===== config.mk =====
export PLATFORM = asap7
export DESIGN_NAME = controlador_nonce
export DESIGN_NICKNAME = d
export VERILOG_FILES = /design/src/rtl/controlador_nonce.sv
export SDC_FILE = /design/constraint.sdc
export NUM_CORES = 1
export LEC_CHECK = 0
export BUFFER_PORTS_ARGS = -buffer_cell BUFx3_ASAP7_75t_R
export CAP_MARGIN = 20
export CORE_ASPECT_RATIO = 0.9
export CORE_MARGIN = 3
export CORE_UTILIZATION = 45
export CORNER = BC
export DETAILED_ROUTE_END_ITERATION = 8
export PLACE_DENSITY_LB_ADDON = 0.1
export SYNTH_ARGS = -nofsm -noshare
export SYNTH_HDL_FRONTEND = slang
export SYNTH_SLANG_ARGS = --single-unit

===== constraint.sdc =====
# times in ps, capacitances in fF
create_clock -name clk -period 720 [get_ports clk]
set_input_delay 72 -clock clk [delete_from_list [all_inputs] [get_ports clk]]
set_output_delay 72 -clock clk [all_outputs]
set_load 5 [all_outputs]

===== src/rtl/controlador_nonce.sv =====
// ----------------------------------------------------------------------------
// controlador_nonce
//
// Sequencing controller for the micro_ucr_hash datapath. An accepted start
// captures a 96-bit data block and an 8-bit target. The controller then feeds
// the datapath one 128-bit block per cycle, {datos, nonce}, with the nonce
// counting up from 0. A tag pipe of depth LATENCIA carries {valid, nonce} for
// every issued block, so each incoming H can be matched to the nonce that
// produced it. The search stops on the first hit, or once every nonce up to
// NONCE_LIMITE has been issued and its result has come back.
//
// Parameters:
//   LATENCIA      cycles from bloque to the matching H (0 = combinational)
//   NONCE_LIMITE  last nonce issued, inclusive
//
// Ports:
//   clk               clock, rising edge
//   inicio            synchronous active-low reset
//   arrancar          start pulse (accepted in REPOSO and HECHO only)
//   bloque_datos      96-bit data block, captured on start
//   target            8-bit difficulty, captured on start
//   H                 24-bit hash returned by the datapath
//   bloque            {datos_capturados, nonce}, nonce in [31:0]
//   valido_bloque     bloque carries a live nonce this cycle
//   ocupado           search or drain in progress
//   terminado         result available
//   encontrado        1 = hit, valid while terminado
//   nonce_encontrado  winning nonce
//   hash_encontrado   winning hash
// ----------------------------------------------------------------------------
module controlador_nonce #(
    parameter int          LATENCIA     = 2,
    parameter logic [31:0] NONCE_LIMITE = 32'hFFFF_FFFF
) (
    input  logic         clk,
    input  logic         inicio,
    input  logic         arrancar,
    input  logic [95:0]  bloque_datos,
    input  logic [7:0]   target,
    input  logic [23:0]  H,
    output logic [127:0] bloque,
    output logic         valido_bloque,
    output logic         ocupado,
    output logic         terminado,
    output logic         encontrado,
    output logic [31:0]  nonce_encontrado,
    output logic [23:0]  hash_encontrado
);

    typedef enum logic [1:0] {
        REPOSO   = 2'd0,
        BUSCANDO = 2'd1,
        DRENANDO = 2'd2,
        HECHO    = 2'd3
    } estado_t;

    estado_t     estado;
    estado_t     estado_sig;

    logic [95:0] datos_reg;
    logic [7:0]  target_reg;
    logic [31:0] nonce;

    logic        acepta;
    logic        tag_valido;
    logic [31:0] tag_nonce;
    logic        quedan;
    logic        hay_hit;

    assign bloque = {datos_reg, nonce};

    generate
        if (LATENCIA == 0) begin : g_directo
            // Combinational datapath: the block on the bus right now is the
            // one whose hash is arriving, and nothing is ever in flight.
            assign tag_valido = valido_bloque;
            assign tag_nonce  = nonce;
            assign quedan     = 1'b0;
        end else begin : g_pipe
            logic [32:0] pipe [LATENCIA];

            // Tag pipe: one {valid, nonce} entry per issued block. It is
            // flushed on a new start so tags discarded after a hit can never
            // be matched against hashes of the next search.
            always_ff @(posedge clk) begin
                if (!inicio || acepta) begin
                    for (int i = 0; i < LATENCIA; i++) begin
                        pipe[i] <= '0;
                    end
                end else begin
                    pipe[0] <= {valido_bloque, nonce};
                    for (int i = 1; i < LATENCIA; i++) begin
                        pipe[i] <= pipe[i-1];
                    end
                end
            end

            assign tag_valido = pipe[LATENCIA-1][32];
            assign tag_nonce  = pipe[LATENCIA-1][31:0];

            // Tags still behind the pipe output; the output entry itself is
            // consumed this cycle, so it does not count as remaining.
            always_comb begin
                quedan = 1'b0;
                for (int i = 0; i < LATENCIA - 1; i++) begin
                    quedan = quedan | pipe[i][32];
                end
            end
        end
    endgenerate

    // Only results returning during a search or drain are considered; both
    // hash bytes must be strictly below the captured target.
    assign hay_hit = tag_valido
                   && ((estado == BUSCANDO) || (estado == DRENANDO))
                   && (H[23:16] < target_reg)
                   && (H[15:8]  < target_reg);

    always_comb begin
        estado_sig = estado;
        acepta     = 1'b0;
        case (estado)
            REPOSO, HECHO: begin
                if (arrancar) begin
                    acepta     = 1'b1;
                    estado_sig = (target == 8'd0) ? HECHO : BUSCANDO;
                end
            end
            BUSCANDO: begin
                if (hay_hit) begin
                    estado_sig = HECHO;
                end else if (nonce == NONCE_LIMITE) begin
                    // With no latency there is nothing left to drain.
                    estado_sig = (LATENCIA == 0) ? HECHO : DRENANDO;
                end
            end
            DRENANDO: begin
                if (hay_hit || !quedan) begin
                    estado_sig = HECHO;
                end
            end
            default: estado_sig = REPOSO;
        endcase
    end

    // Status outputs are registered from the next state so they line up with
    // the state they describe. A start clears the previous result; a hit
    // latches the tag and hash seen at the pipe output.
    always_ff @(posedge clk) begin
        if (!inicio) begin
            estado           <= REPOSO;
            datos_reg        <= '0;
            target_reg       <= '0;
            nonce            <= '0;
            valido_bloque    <= 1'b0;
            ocupado          <= 1'b0;
            terminado        <= 1'b0;
            encontrado       <= 1'b0;
            nonce_encontrado <= '0;
            hash_encontrado  <= '0;
        end else begin
            estado        <= estado_sig;
            valido_bloque <= (estado_sig == BUSCANDO);
            ocupado       <= (estado_sig == BUSCANDO) || (estado_sig == DRENANDO);
            terminado     <= (estado_sig == HECHO);
            if (acepta) begin
                datos_reg        <= bloque_datos;
                target_reg       <= target;
                nonce            <= '0;
                encontrado       <= 1'b0;
                nonce_encontrado <= '0;
                hash_encontrado  <= '0;
            end else begin
                if ((estado == BUSCANDO) && (estado_sig == BUSCANDO)) begin
                    nonce <= nonce + 32'd1;
                end
                if (hay_hit) begin
                    encontrado       <= 1'b1;
                    nonce_encontrado <= tag_nonce;
                    hash_encontrado  <= H;
                end
            end
        end
    end

endmodule


After elaboration in Yosys (flattened, before gate mapping)
Memories as Yosys holds them, arrays and structs flattened. Cells that the tools add are included. W data, S select, Z words.

Register bits after elaboration: 198. Output and inout bits: 188. Input port bits: 131. Bits in writable memories: 66. Memories: 1. Word-level logic and storage cells: 51.

Bitwise gates (word level): 3. Eq/ne operators: 7. Reduce and logical (&&, ||, !) cells: 14. Muxes and demuxes: 13. $add $sub $neg: 1. Magnitude comparators: 2.

Memory list: g_pipe.pipe (depth 2, width 33, rd ports 2, clocked after memory_dff 0, write ports 2, RTL line 80) `logic [32:0] pipe [LATENCIA];`.

Operators with widths (number): $mux W33 (2); $add A32 B1 Y32 const B (1); $eq A32 B32 Y1 const B (1); $lt A8 B8 Y1 (2); $mux W2 (5); $eq A2 B2 Y1 const B (4); $logic_not A8 Y1 (1); $pmux W2 S3 (1); $mux W1 (5); $eq A2 B1 Y1 const B (2); $logic_and A1 B1 Y1 (4); $logic_or A1 B1 Y1 (4); $reduce_or A2 Y1 (2); $logic_not A1 Y1 (2); $logic_not A2 Y1 (1); $or A1 B1 Y1 (2); $not A1 Y1 (1).

Depth between registers and ports, before layout
Gate-level depths: netlist of the first run.

Depth in word-level cells: 10. Gate-level depth with buffers: 9. Mapped depth without buffers: 6.

Worst setup path after synthesis of the first run
OpenSTA, ideal clock, no wires.

Path kind: input to register. Start point: in H[22]. End point: reg nonce_encontrado[10] (read register of g_pipe.pipe). Buffers on the path: 2. Stages on the path: 8. Data required time: 704.8 ps. Slack: 470.1 ps. Data arrival time: 234.6 ps. Cells stage by stage: XNOR2x2 OR5x1 AO21x1 AND3x1 BUFx3 BUFx4f NAND2x1 OA211x2.

Cells in the longest elaborated chain, start to end: 3.

Ends and longest elaborated chain: start: declaration (RTL line 40) `input logic [23:0] H,`; $lt A8 B8 Y1 (RTL line 116) `&& (H[23:16] < target_reg)`; $logic_and A1 B1 Y1 (RTL line 116); $logic_and A1 B1 Y1 (RTL line 117) `&& (H[15:8] < target_reg);`; end: declaration (RTL line 46) `output logic [31:0] nonce_encontrado,`.

No other way between the ends. A chain may end at the register's enable or synchronous reset.

Worst setup path after layout of the first run
Start point: reg estado[1]. End point: reg hash_encontrado[17].

Cells in the longest elaborated chain, start to end: 5. Elaborated cells on any way between the ends: 11. Classes of those cells: eq/ne (3); mux (1); reduce/logical (7).

Ends and longest elaborated chain: start: declaration (RTL line 57) `estado_t estado;`; start signal: assignment (RTL line 162) `estado <= estado_sig;`; parallel branches: the longest is 5 deep, another holds $eq A2 B2 Y1; end signal: assignment (RTL line 160) `hash_encontrado <= '0;`; end signal: assignment (RTL line 172) `hash_encontrado <= '0;`; end signal: assignment (RTL line 180) `hash_encontrado <= H;`; end: declaration (RTL line 47) `output logic [23:0] hash_encontrado`.

Several ways; the timed one is not identified.

==> run_results.csv, run 1 <==
group,metric,value,unit
timing,worst_slack,322,ps
grt,overflow,0,
yosys,syn_nets,1266,
clock_tree,clkLatencyLatePin,78,ps
timing,fin_crit,398,ps
floorplanning,coreArea,336,um^2
cells_and_area,fin_cells,1553,
cells_and_area,finalNetCount,1534,
timing,drv_slew,0,
power_and_ir_drop,swShare,25.0,%
yosys,synth-async-reset-ratio,0,%
cells_and_area,final_common_cell,"BUFx3",
placement,place_inst,1499,
clock_tree,numCtsBuffers,30,
timing,hold-worst-slack,13.0,ps
yosys,ys.flop_type,"DFFHQNx1",
timing,worstMarginPinSlew,236,ps
route,dr.pass1.iters,6,
route,wirelength,4200,um
power_and_ir_drop,p_leak,121,nW
placement,preCtsSetupSlack,312,ps
timing,hold_viol_final,0,
power_and_ir_drop,vdd_ir_drop_max,1860,uV
cells_and_area,drive_gt1_share,44.4,%
clock_tree,clock_sinks,264,
route,first_iter_violations,284,
cells_and_area,final_cell_mix,"323 x BUFx3, 264 x DFFHQNx1, 196 x INVx1",
grt,grt_pass1_wl,6050,um
clock_tree,h-tree-depth,1,
critical_path,worst-setup-path-type,"register to register",
yosys,syn_area,154,um^2
power_and_ir_drop,seqPwrFrac,45.1,%
critical_path,startpoint_type,"register",
grt,m2_usage,16.7,%
timing,slew_headroom,26.1,%
grt,grt-busiest-layer,"M2",
grt,grt_pass1_vias,9838,
timing,fmax,2.51,GHz
route,vias_per_cell,6.98,
placement,gp_congestion,0.552,
grt,m3_usage,12.9,%
cells_and_area,final_cell_area,188,um^2
grt,grt_max_degree,86,
yosys,synth.distinct_cells,37,
floorplanning,fp.dieW,25.5,um
clock_tree,cts_tree,"done",
critical_path,worst-endpoint-required,790,ps
route,detail-route-antenna-nets,0,
power_and_ir_drop,clkPwrFrac,37.6,%
min_path,hp-class,"primary input to register",
timing,fin_worst_skew,6.45,ps
timing,finalCritPeriodShare,55.3,%
grt,gr-usage-m4,5.64,%
floorplanning,start_util,45.8,%
yosys,syn_inst,1135,
floorplanning,num_io_pins,319,
placement,portBuffers,318,
placement,placed_area,179,um^2
route,routedWlPerCell,2.70,um
clock_tree,cts_resized,0,
power_and_ir_drop,power_switching,0.000331,W
clock_tree,cts_setup_buffers,0,
critical_path,crit_path_max_fanout,64,
power_and_ir_drop,power_frac_comb,17.2,%
yosys,ys_seq_area_share,50.1,%
timing,setup_viol,0,
yosys,synth_warnings,1,
cells_and_area,largest_reg_flops,96,
critical_path,critPathArrivalTime,468,ps
floorplanning,rows,64,
cells_and_area,syn_to_final_growth,22.0,%
power_and_ir_drop,power.internal,0.000995,W
floorplanning,die_h,23.5,um
critical_path,endpoint_kind,"register",
clock_tree,cts_root_buf,"BUFx4",
yosys,synth_seq_cells,264,
route,drc,0,
route,vias,10800,
placement,place.detailed.hpwl,3150,um
grt,grtUsageTotal,8.05,%
floorplanning,die-area,600,um^2
clock_tree,path_clk_slew,14,ps
flow_run,max-cap-violations,0,
timing,rsz0062_at_grt,"false",
outcome,status,"finished clean",
clock_tree,cts_buffer_depth,3,
timing,setup_tns,0,ps
yosys,synth.avg_cell_area,0.135,um^2
cells_and_area,diodes,0,
power_and_ir_drop,pwr_density_cell,7070,nW/um^2
clock_tree,ctsHoldBuffers,0,
## layer usage
metal	up-vias	routed length, um	share of wire, %
M6	0	0	0
M7	-	0	0
M3	628	1630	39
M4	237	590	14
M5	0	450	11
M1	4324	-	-
M2	5653	1520	36
## kinds of logic (layout without fill, tap and decap cells)
group                      Yosys count  after routing  synth area share (%)
buffers and inverters              284            574                  10.1
DFF                                264            264                  50.1
adders and majority gates            1              1                0.0854
and+or+nand+nor                    239            239                  14.2
AOI/OAI and AO/OA                  335            335                  24.3
xor gates and xnor gates            12             12                  1.25
## cells in the mapped netlist, types with 10 or more instances
| library cell | n | area share [%] |
|---|---|---|
| AO21x1 | 111 | 6.3 |
| DFFHQNx1 | 264 | 50 |
| OA21x2 | 16 | 1.1 |
| BUFx2 | 74 | 3.5 |
| OA211x2 | 167 | 13 |
| NAND2x1 | 45 | 2.6 |
| AND3x1 | 14 | 0.80 |
| OR2x2 | 31 | 1.8 |
| OR3x1 | 20 | 1.1 |
| NOR2x1 | 80 | 4.6 |
| AND2x2 | 10 | 0.57 |
| INVx1 | 196 | 5.6 |
| OR4x1 | 21 | 1.4 |
## through the flow
| step | util, % | power (W) |
|---|---|---|
| finish | 55.8 | 0.00133 |
| global route | 55.8 | 0.00136 |
| floorplan | - | 0.000780 |
| global placement | 53.3 | 0.000844 |
| detailed placement | 53.3 | 0.000845 |
| CTS | 55.8 | 0.00133 |
## critical path, cell delays in order, from the launching register on
cell and delay (ps):
DFFHQNx1 51, XNOR2x2 64, BUFx3 54, OR3x1 34, OR4x1 28, OR3x1 80
OR2x2 37, OA211x2 26
## area by class of cell
cell class	count	area, um^2
fill	1801	148
sequential	264	77.0
multi-input combinational	587	61.3
timing repair buffer	324	28.4
inverter	196	8.57
clock buffer	54	8.54
tap	128	3.73
## worst paths after layout
kind / to / depth (start not counted) / startpoint / slack, ps
max: hash_encontrado[17] / 7 / estado[1] / 322
max reg2reg: hash_encontrado[17] / 7 / estado[1] / 322
min: datos_reg[63] / 2 / bloque_datos[63] / 13
min reg2reg: g_pipe.pipe[0][61] / 1 / g_pipe.pipe[0][28] / 31
## power groups by stage
stage          registers [W]  logic (W)  clock network (W)
2_1_floorplan       0.000612   0.000168                  0
3_3_place_gp        0.000616   0.000229                  0
3_5_place_dp        0.000616   0.000229                  0
4_1_cts             0.000599   0.000230           0.000506
5_1_grt             0.000599   0.000239           0.000524
6_report            0.000598   0.000228           0.000499
Note: power is estimated with default switching activity, not from simulation.
==> run 2: changes to the inputs <==
--- a/config.mk
+++ b/config.mk
@@ -5,6 +5,7 @@
 export SDC_FILE = /design/constraint.sdc
 export NUM_CORES = 1
 export LEC_CHECK = 0
+export ABC_AREA = 1
 export BUFFER_PORTS_ARGS = -buffer_cell BUFx3_ASAP7_75t_R
 export CAP_MARGIN = 20
 export CORE_ASPECT_RATIO = 0.9
==> constraint.sdc (replaced) <==
# times in ps, capacitances in fF
create_clock -name clk -period 390 [get_ports clk]
set_input_delay 39 -clock clk [delete_from_list [all_inputs] [get_ports clk]]
set_output_delay 39 -clock clk [all_outputs]
set_load 5 [all_outputs]
==> run 2 against run 1 <==
Effect of this change: utilization up 7.8 points; via count up 17%; clock-buffer cell count down 8; combinational power rose to 3.3 times the previous value; setup slack worse by 250 ps; register-to-register slack worse by 250 ps; worst hold slack worse by 9.5 ps; largest cell class unchanged.
==> run_results.csv, run 2 <==
group,metric,value,unit
timing,fmax,3.19,GHz
floorplanning,rows,65,
yosys,synthTopCellsByCount,"264 x DFFHQNx1, 245 x OA21x2, 206 x INVx1",
critical_path,cp.depth,10,
cells_and_area,final_cell_mix,"389 x BUFx2, 326 x BUFx3, 264 x DFFHQNx1",
timing,worstMarginPinSlew,210,ps
route,wirelength,4630,um
min_path,worstHoldStart,"arrancar",
placement,place.detailed.hpwl,3300,um
cells_and_area,diodes,0,
yosys,post-synth-top-count-cell,"DFFHQNx1",
timing,drv_slew,0,
grt,grt_pass1_vias,11800,
critical_path,critPathArrivalTime,381,ps
yosys,ys_seq_area_share,48.3,%
placement,gp_congestion,0.552,
timing,fin_crit,313,ps
yosys,synth.area.top_cells,"DFFHQNx1 48%, OA21x2 16%, INVx1 5.7%",
floorplanning,fp.dieW,25.8,um
cells_and_area,syn_to_final_growth,38.9,%
route,vias,12700,
timing,slew_headroom,34.3,%
critical_path,startpoint_type,"register",
critical_path,critPathSlowestCell,"DFFHQNx1",
cells_and_area,finalNetCount,2002,
timing,finalCritPeriodShare,80.3,%
critical_path,endpoint_kind,"register",
clock_tree,clkLatencyLatePin,79,ps
yosys,syn_inst,1197,
critical_path,cp-endpoint,"nonce[12]",
critical_path,worst-endpoint-required,458,ps
yosys,ys.flop_type,"DFFHQNx1",
yosys,syn_area,159,um^2
timing,rsz0062_at_grt,"false",
critical_path,crit_path_max_fanout,26,
clock_tree,cts_root_buf,"BUFx4",
clock_tree,cts_buffer_depth,3,
clock_tree,path_clk_slew,12,ps
cells_and_area,drive_gt1_share,59.5,%
cells_and_area,final_cell_area,221,um^2
critical_path,cpPeakStageDelay,54,ps
yosys,synth-async-reset-ratio,0,%
cells_and_area,largest_reg_flops,96,
floorplanning,start_util,45.8,%
clock_tree,cts_resized,0,
clock_tree,ctsHoldBuffers,330,
route,m2_length,1660,um
timing,fin_worst_skew,8.39,ps
route,detail-route-antenna-nets,0,
yosys,synth.distinct_cells,30,
timing,setup_tns,0,ps
grt,grt_max_degree,104,
route,wl_m3,2050,um
route,first_iter_violations,169,
cells_and_area,utilization,63.7,%
outcome,status,"finished clean",
clock_tree,numCtsBuffers,30,
grt,grt_pass1_wl,6790,um
critical_path,cp-startpoint,"target_reg[7]",
placement,portBuffers,318,
critical_path,path_cells,"XOR2x2 > NAND2x1 > NOR2x1 > AOI21x1 > NAND2x1 > NOR2x2 > NOR3x2 > BUFx3 > AO21x1 > NOR2x1",
power_and_ir_drop,vdd_ir_drop_max,3960,uV
critical_path,worst-setup-path-type,"register to register",
timing,hold_viol_final,0,
grt,grtUsageTotal,8.72,%
clock_tree,h-tree-depth,1,
route,drc,0,
critical_path,critPathTopFamily,"simple AND/OR/NAND/NOR gates",
floorplanning,coreArea,348,um^2
critical_path,reg2reg_setup_slack,77,ps
power_and_ir_drop,power,0.00266,W
flow_run,max-cap-violations,0,
critical_path,cp.buffers_inverters,1,
critical_path,rr_endpoint,"nonce[12]",
clock_tree,clock_sinks,264,
floorplanning,die-area,617,um^2
clock_tree,cts_tree,"done",
grt,overflow,0,
route,routedWlPerCell,2.30,um
floorplanning,num_io_pins,319,
yosys,synth.avg_cell_area,0.133,um^2
yosys,synth_area_leader_cell,"DFFHQNx1",
yosys,synth_top_area_share,48.3,%
route,vias_per_cell,6.29,
cells_and_area,final_common_cell,"BUFx2",
min_path,hp-class,"primary input to register",
critical_path,worst_r2r_path_depth,10,
power_and_ir_drop,pwr_density_cell,12000,nW/um^2
timing,setup_viol,0,
floorplanning,die_h,23.9,um
yosys,synth_warnings,1,
route,routed-wl-m4,573,um
clock_tree,cts_setup_buffers,0,
power_and_ir_drop,p_leak,143,nW
yosys,syn_nets,1328,
yosys,synth_seq_cells,264,
critical_path,r2r-start,"target_reg[7]",
placement,placed_area,187,um^2
route,dr.pass1.iters,3,
[run 2: cell types whose count changed after synthesis, sizes merged, moves of 18 or more]
cell	delta
OR2	-29
OR4	-18
OA211	-167
OR3	-20
BUF	-20
NAND2	+31
AND2	+40
AO21	-72
INV	+23
XOR2	+29
OA21	+229
AOI21	+70
[run 2: stage by stage]
stage / setup WS, ps / hold WS (ps) / std cells
detailed placement: 76.3 / 33.0 / 1590
finish: 76.7 / 3.48 / 2016
global route: 66.3 / 0.803 / 2016
floorplan: 139 / 32.8 / 1197
CTS: 79.4 / -27.4 / 1967
global placement: 80.2 / 32.8 / 1590
[run 2: tightest hold or removal path, delay by kind of cell]
family | cells | cell delay (ps)
buf+inv | 2 | 17
simple gates | 2 | 26
compound gates | 1 | 9
[run 2: worst min-delay path by stage]
| stage | slack (ps) | endpoint | cells past startpoint |
|---|---|---|---|
| 2_1_floorplan | 33 | g_pipe.pipe[0][42] | 1 |
| 3_3_place_gp | 33 | g_pipe.pipe[0][57] | 1 |
| 3_5_place_dp | 33 | g_pipe.pipe[0][33] | 1 |
| 4_1_cts | -27 | hash_encontrado[16] | 2 |
| 5_1_grt | 0.8 | terminado | 5 |
| 6_report | 3 | terminado | 5 |
[run 2: logic make-up after synthesis]
| kind of cell | after synthesis | synth area share [%] |
|---|---|---|
| AOI/OAI and AO/OA | 375 | 24.5 |
| xor gates and xnor gates | 37 | 3.72 |
| adders and majority gates | 3 | 0.247 |
| buffers and inverters | 287 | 9.70 |
| DFF | 264 | 48.3 |
| and+or+nand+nor | 231 | 13.6 |
[run 2: report_power, final]
group	total (W)	switching, W	internal [W]
clock	0.000765	0.000359	0.000405
combinational	0.000742	0.000374	0.000367
sequential	0.00115	0.0000280	0.00112
total	0.00266	0.000761	0.00190
[run 2: cell type report]
| type | count | area [um^2] |
|---|---|---|
| Clock buffer | 46 | 6.46 |
| Clock inverter | 1 | 0.350 |
| Fill cell | 1791 | 126 |
| Inverter | 219 | 9.91 |
| Multi-Input combinational cell | 646 | 67.1 |
| Sequential cell | 264 | 77.0 |
| Tap cell | 130 | 3.79 |
| Timing Repair Buffer | 710 | 56.9 |
[run 2: routing by layer]
layer,up-vias,global-route usage [%],share of wire [%]
M3,722,16.3,44
M6,0,0,0
M4,231,4.79,12
M7,-,0,0
M1,5078,-,-
M2,6654,17.8,36
M5,2,3.91,7.5
==> run 3: changes to the inputs <==
==> constraint.sdc (replaced) <==
# times in ps, capacitances in fF
create_clock -name clk -period 290 [get_ports clk]
set_input_delay 29 -clock clk [delete_from_list [all_inputs] [get_ports clk]]
set_output_delay 29 -clock clk [all_outputs]
set_load 5 [all_outputs]
==> run 3 against run 2 <==
Effect of this change: clock-buffer cell count rose by 9; register-to-register slack got worse by 65 ps; first-iteration DRC count fell by 1.2%; setup slack got worse by 65 ps.
==> run_results.csv, run 3 (synthesis results as in run 2) <==
group,metric,value,unit
outcome,status,"finished clean",
timing,drv_slew,0,
power_and_ir_drop,power.internal,0.00277,W
clock_tree,cts_tree,"done",
route,first_iter_violations,167,
clock_tree,path_clk_slew,13,ps
route,vias,13400,
grt,grt_pass1_wl,6790,um
floorplanning,fp.dieW,25.8,um
timing,hold_viol_final,0,
clock_tree,h-tree-depth,1,
placement,portBuffers,318,
floorplanning,rows,65,
power_and_ir_drop,power_frac_comb,27.5,%
route,routedWlPerCell,2.27,um
cells_and_area,drive_gt1_share,62.5,%
cells_and_area,syn_to_final_growth,46.8,%
floorplanning,die-area,617,um^2
timing,fmax,3.60,GHz
grt,grt_pass1_vias,11900,
route,dr.pass1.iters,4,
placement,placed_area,188,um^2
floorplanning,num_io_pins,319,
route,wirelength,4920,um
cells_and_area,finalNetCount,2141,
clock_tree,clock_sinks,264,
grt,grt_max_degree,104,
power_and_ir_drop,p_leak,152,nW
timing,fin_worst_skew,8.44,ps
clock_tree,clkLatencyLatePin,79,ps
cells_and_area,fin_cells,2164,
route,detail-route-antenna-nets,0,
timing,setup_viol,0,
placement,gp_congestion,0.548,
floorplanning,coreArea,348,um^2
cells_and_area,final_cell_area,234,um^2
critical_path,endpoint_kind,"register",
power_and_ir_drop,seqPwrFrac,40.3,%
clock_tree,cts_buffer_depth,3,
placement,place.detailed.hpwl,3320,um
critical_path,critPathArrivalTime,350,ps
flow_run,max-cap-violations,0,
timing,finalCritPeriodShare,95.8,%
grt,grtUsageTotal,8.67,%
cells_and_area,largest_reg_flops,96,
floorplanning,die_h,23.9,um
route,vias_per_cell,6.21,
floorplanning,start_util,45.8,%
timing,setup_tns,0,ps
cells_and_area,final_common_cell,"BUFx2",
critical_path,worst-endpoint-required,362,ps
placement,place_inst,1600,
timing,worstMarginPinSlew,180,ps
critical_path,crit_path_max_fanout,28,
critical_path,startpoint_type,"register",
cells_and_area,utilization,67.3,%
clock_tree,numCtsBuffers,30,
grt,overflow,0,
power_and_ir_drop,swShare,27.9,%
min_path,hp-class,"primary input to register",
cells_and_area,diodes,0,
power_and_ir_drop,pwr_density_cell,16400,nW/um^2
route,drc,0,
power_and_ir_drop,power_switching,0.00107,W
timing,slew_headroom,43.9,%
timing,rsz0062_at_grt,"false",
critical_path,worst-setup-path-type,"register to register",
clock_tree,cts_root_buf,"BUFx4",
timing,fin_crit,278,ps
power_and_ir_drop,clkPwrFrac,32.2,%
power_and_ir_drop,vdd_ir_drop_max,4940,uV
cells_and_area,final_cell_mix,"513 x BUFx2, 334 x BUFx3, 263 x DFFHQNx1",
run 3: cell count changes in the layout (fill, tap and decap cells not counted), sizes merged:
cell,change
BUF,+148
run 3: final timing paths:
| check | startpoint | endpoint | slack [ps] | cells after the start |
|---|---|---|---|---|
| setup / recovery | nonce[0] | nonce[30] | 12 | 11 |
| hold / removal | inicio | ocupado | 3 | 4 |
| setup reg to reg | nonce[0] | nonce[30] | 12 | 11 |
| hold reg to reg | g_pipe.pipe[0][24] | g_pipe.pipe[0][57] | 27 | 1 |
run 3: metrics by stage:
| step | setup WS (ps) | total power (W) | hold slack [ps] |
|---|---|---|---|
| 2_1_floorplan | 39.2 | 0.00221 | 31.8 |
| 3_3_place_gp | 22.1 | 0.00243 | 32.8 |
| 3_5_place_dp | 16.3 | 0.00244 | 32.9 |
| 4_1_cts | 13.3 | 0.00379 | -37.0 |
| 5_1_grt | 0.661 | 0.00394 | -0.855 |
| 6_report | 12.1 | 0.00385 | 2.89 |
run 3: power groups by stage:
stage | logic [W] | registers, W | clock network (W)
detailed placement | 0.000845 | 0.00159 | 0
CTS | 0.000992 | 0.00155 | 0.00125
global placement | 0.000844 | 0.00159 | 0
finish | 0.00106 | 0.00155 | 0.00124
floorplan | 0.000628 | 0.00159 | 0
global route | 0.00109 | 0.00155 | 0.00129
run 3: worst max-delay path, cell delays in order (launching register included):
cell      delay, ps
DFFHQNx2         50
NOR2x2           18
NAND2x2          17
NOR2x2           21
NAND3x2          17
NOR2x2           14
NAND2x2          15
OAI21x1          16
NOR3x2           24
INVx8            16
NAND2x1          23
AOI21x1          10
run 3: layer usage:
metal / vias up / global-route usage [%] / wire length, um
M1: 5365 / - / -
M2: 7095 / 17.3 / 1720
M3: 759 / 16.6 / 2290
M4: 223 / 4.98 / 574
M5: 0 / 3.65 / 332
M6: 0 / 0 / 0
M7: - / 0 / 0
run 3: what timing repair did:
item                                    4_1_cts  5_1_grt
resized for setup                             0        1
setup buffers                                 0        3
hold endpoints to repair                    133      131
endpoints found under the setup margin        0       16
hold buffers                                334      171
run 3: area by class of cell:
type	instances	area, um^2
repair buffers	849	67.5
well taps	130	3.79
inverters	219	9.91
multi-input cells	646	67.1
clock buffers	55	8.41
flip-flops and latches	264	77.0
fillers	1674	114
clock inverters	1	0.350
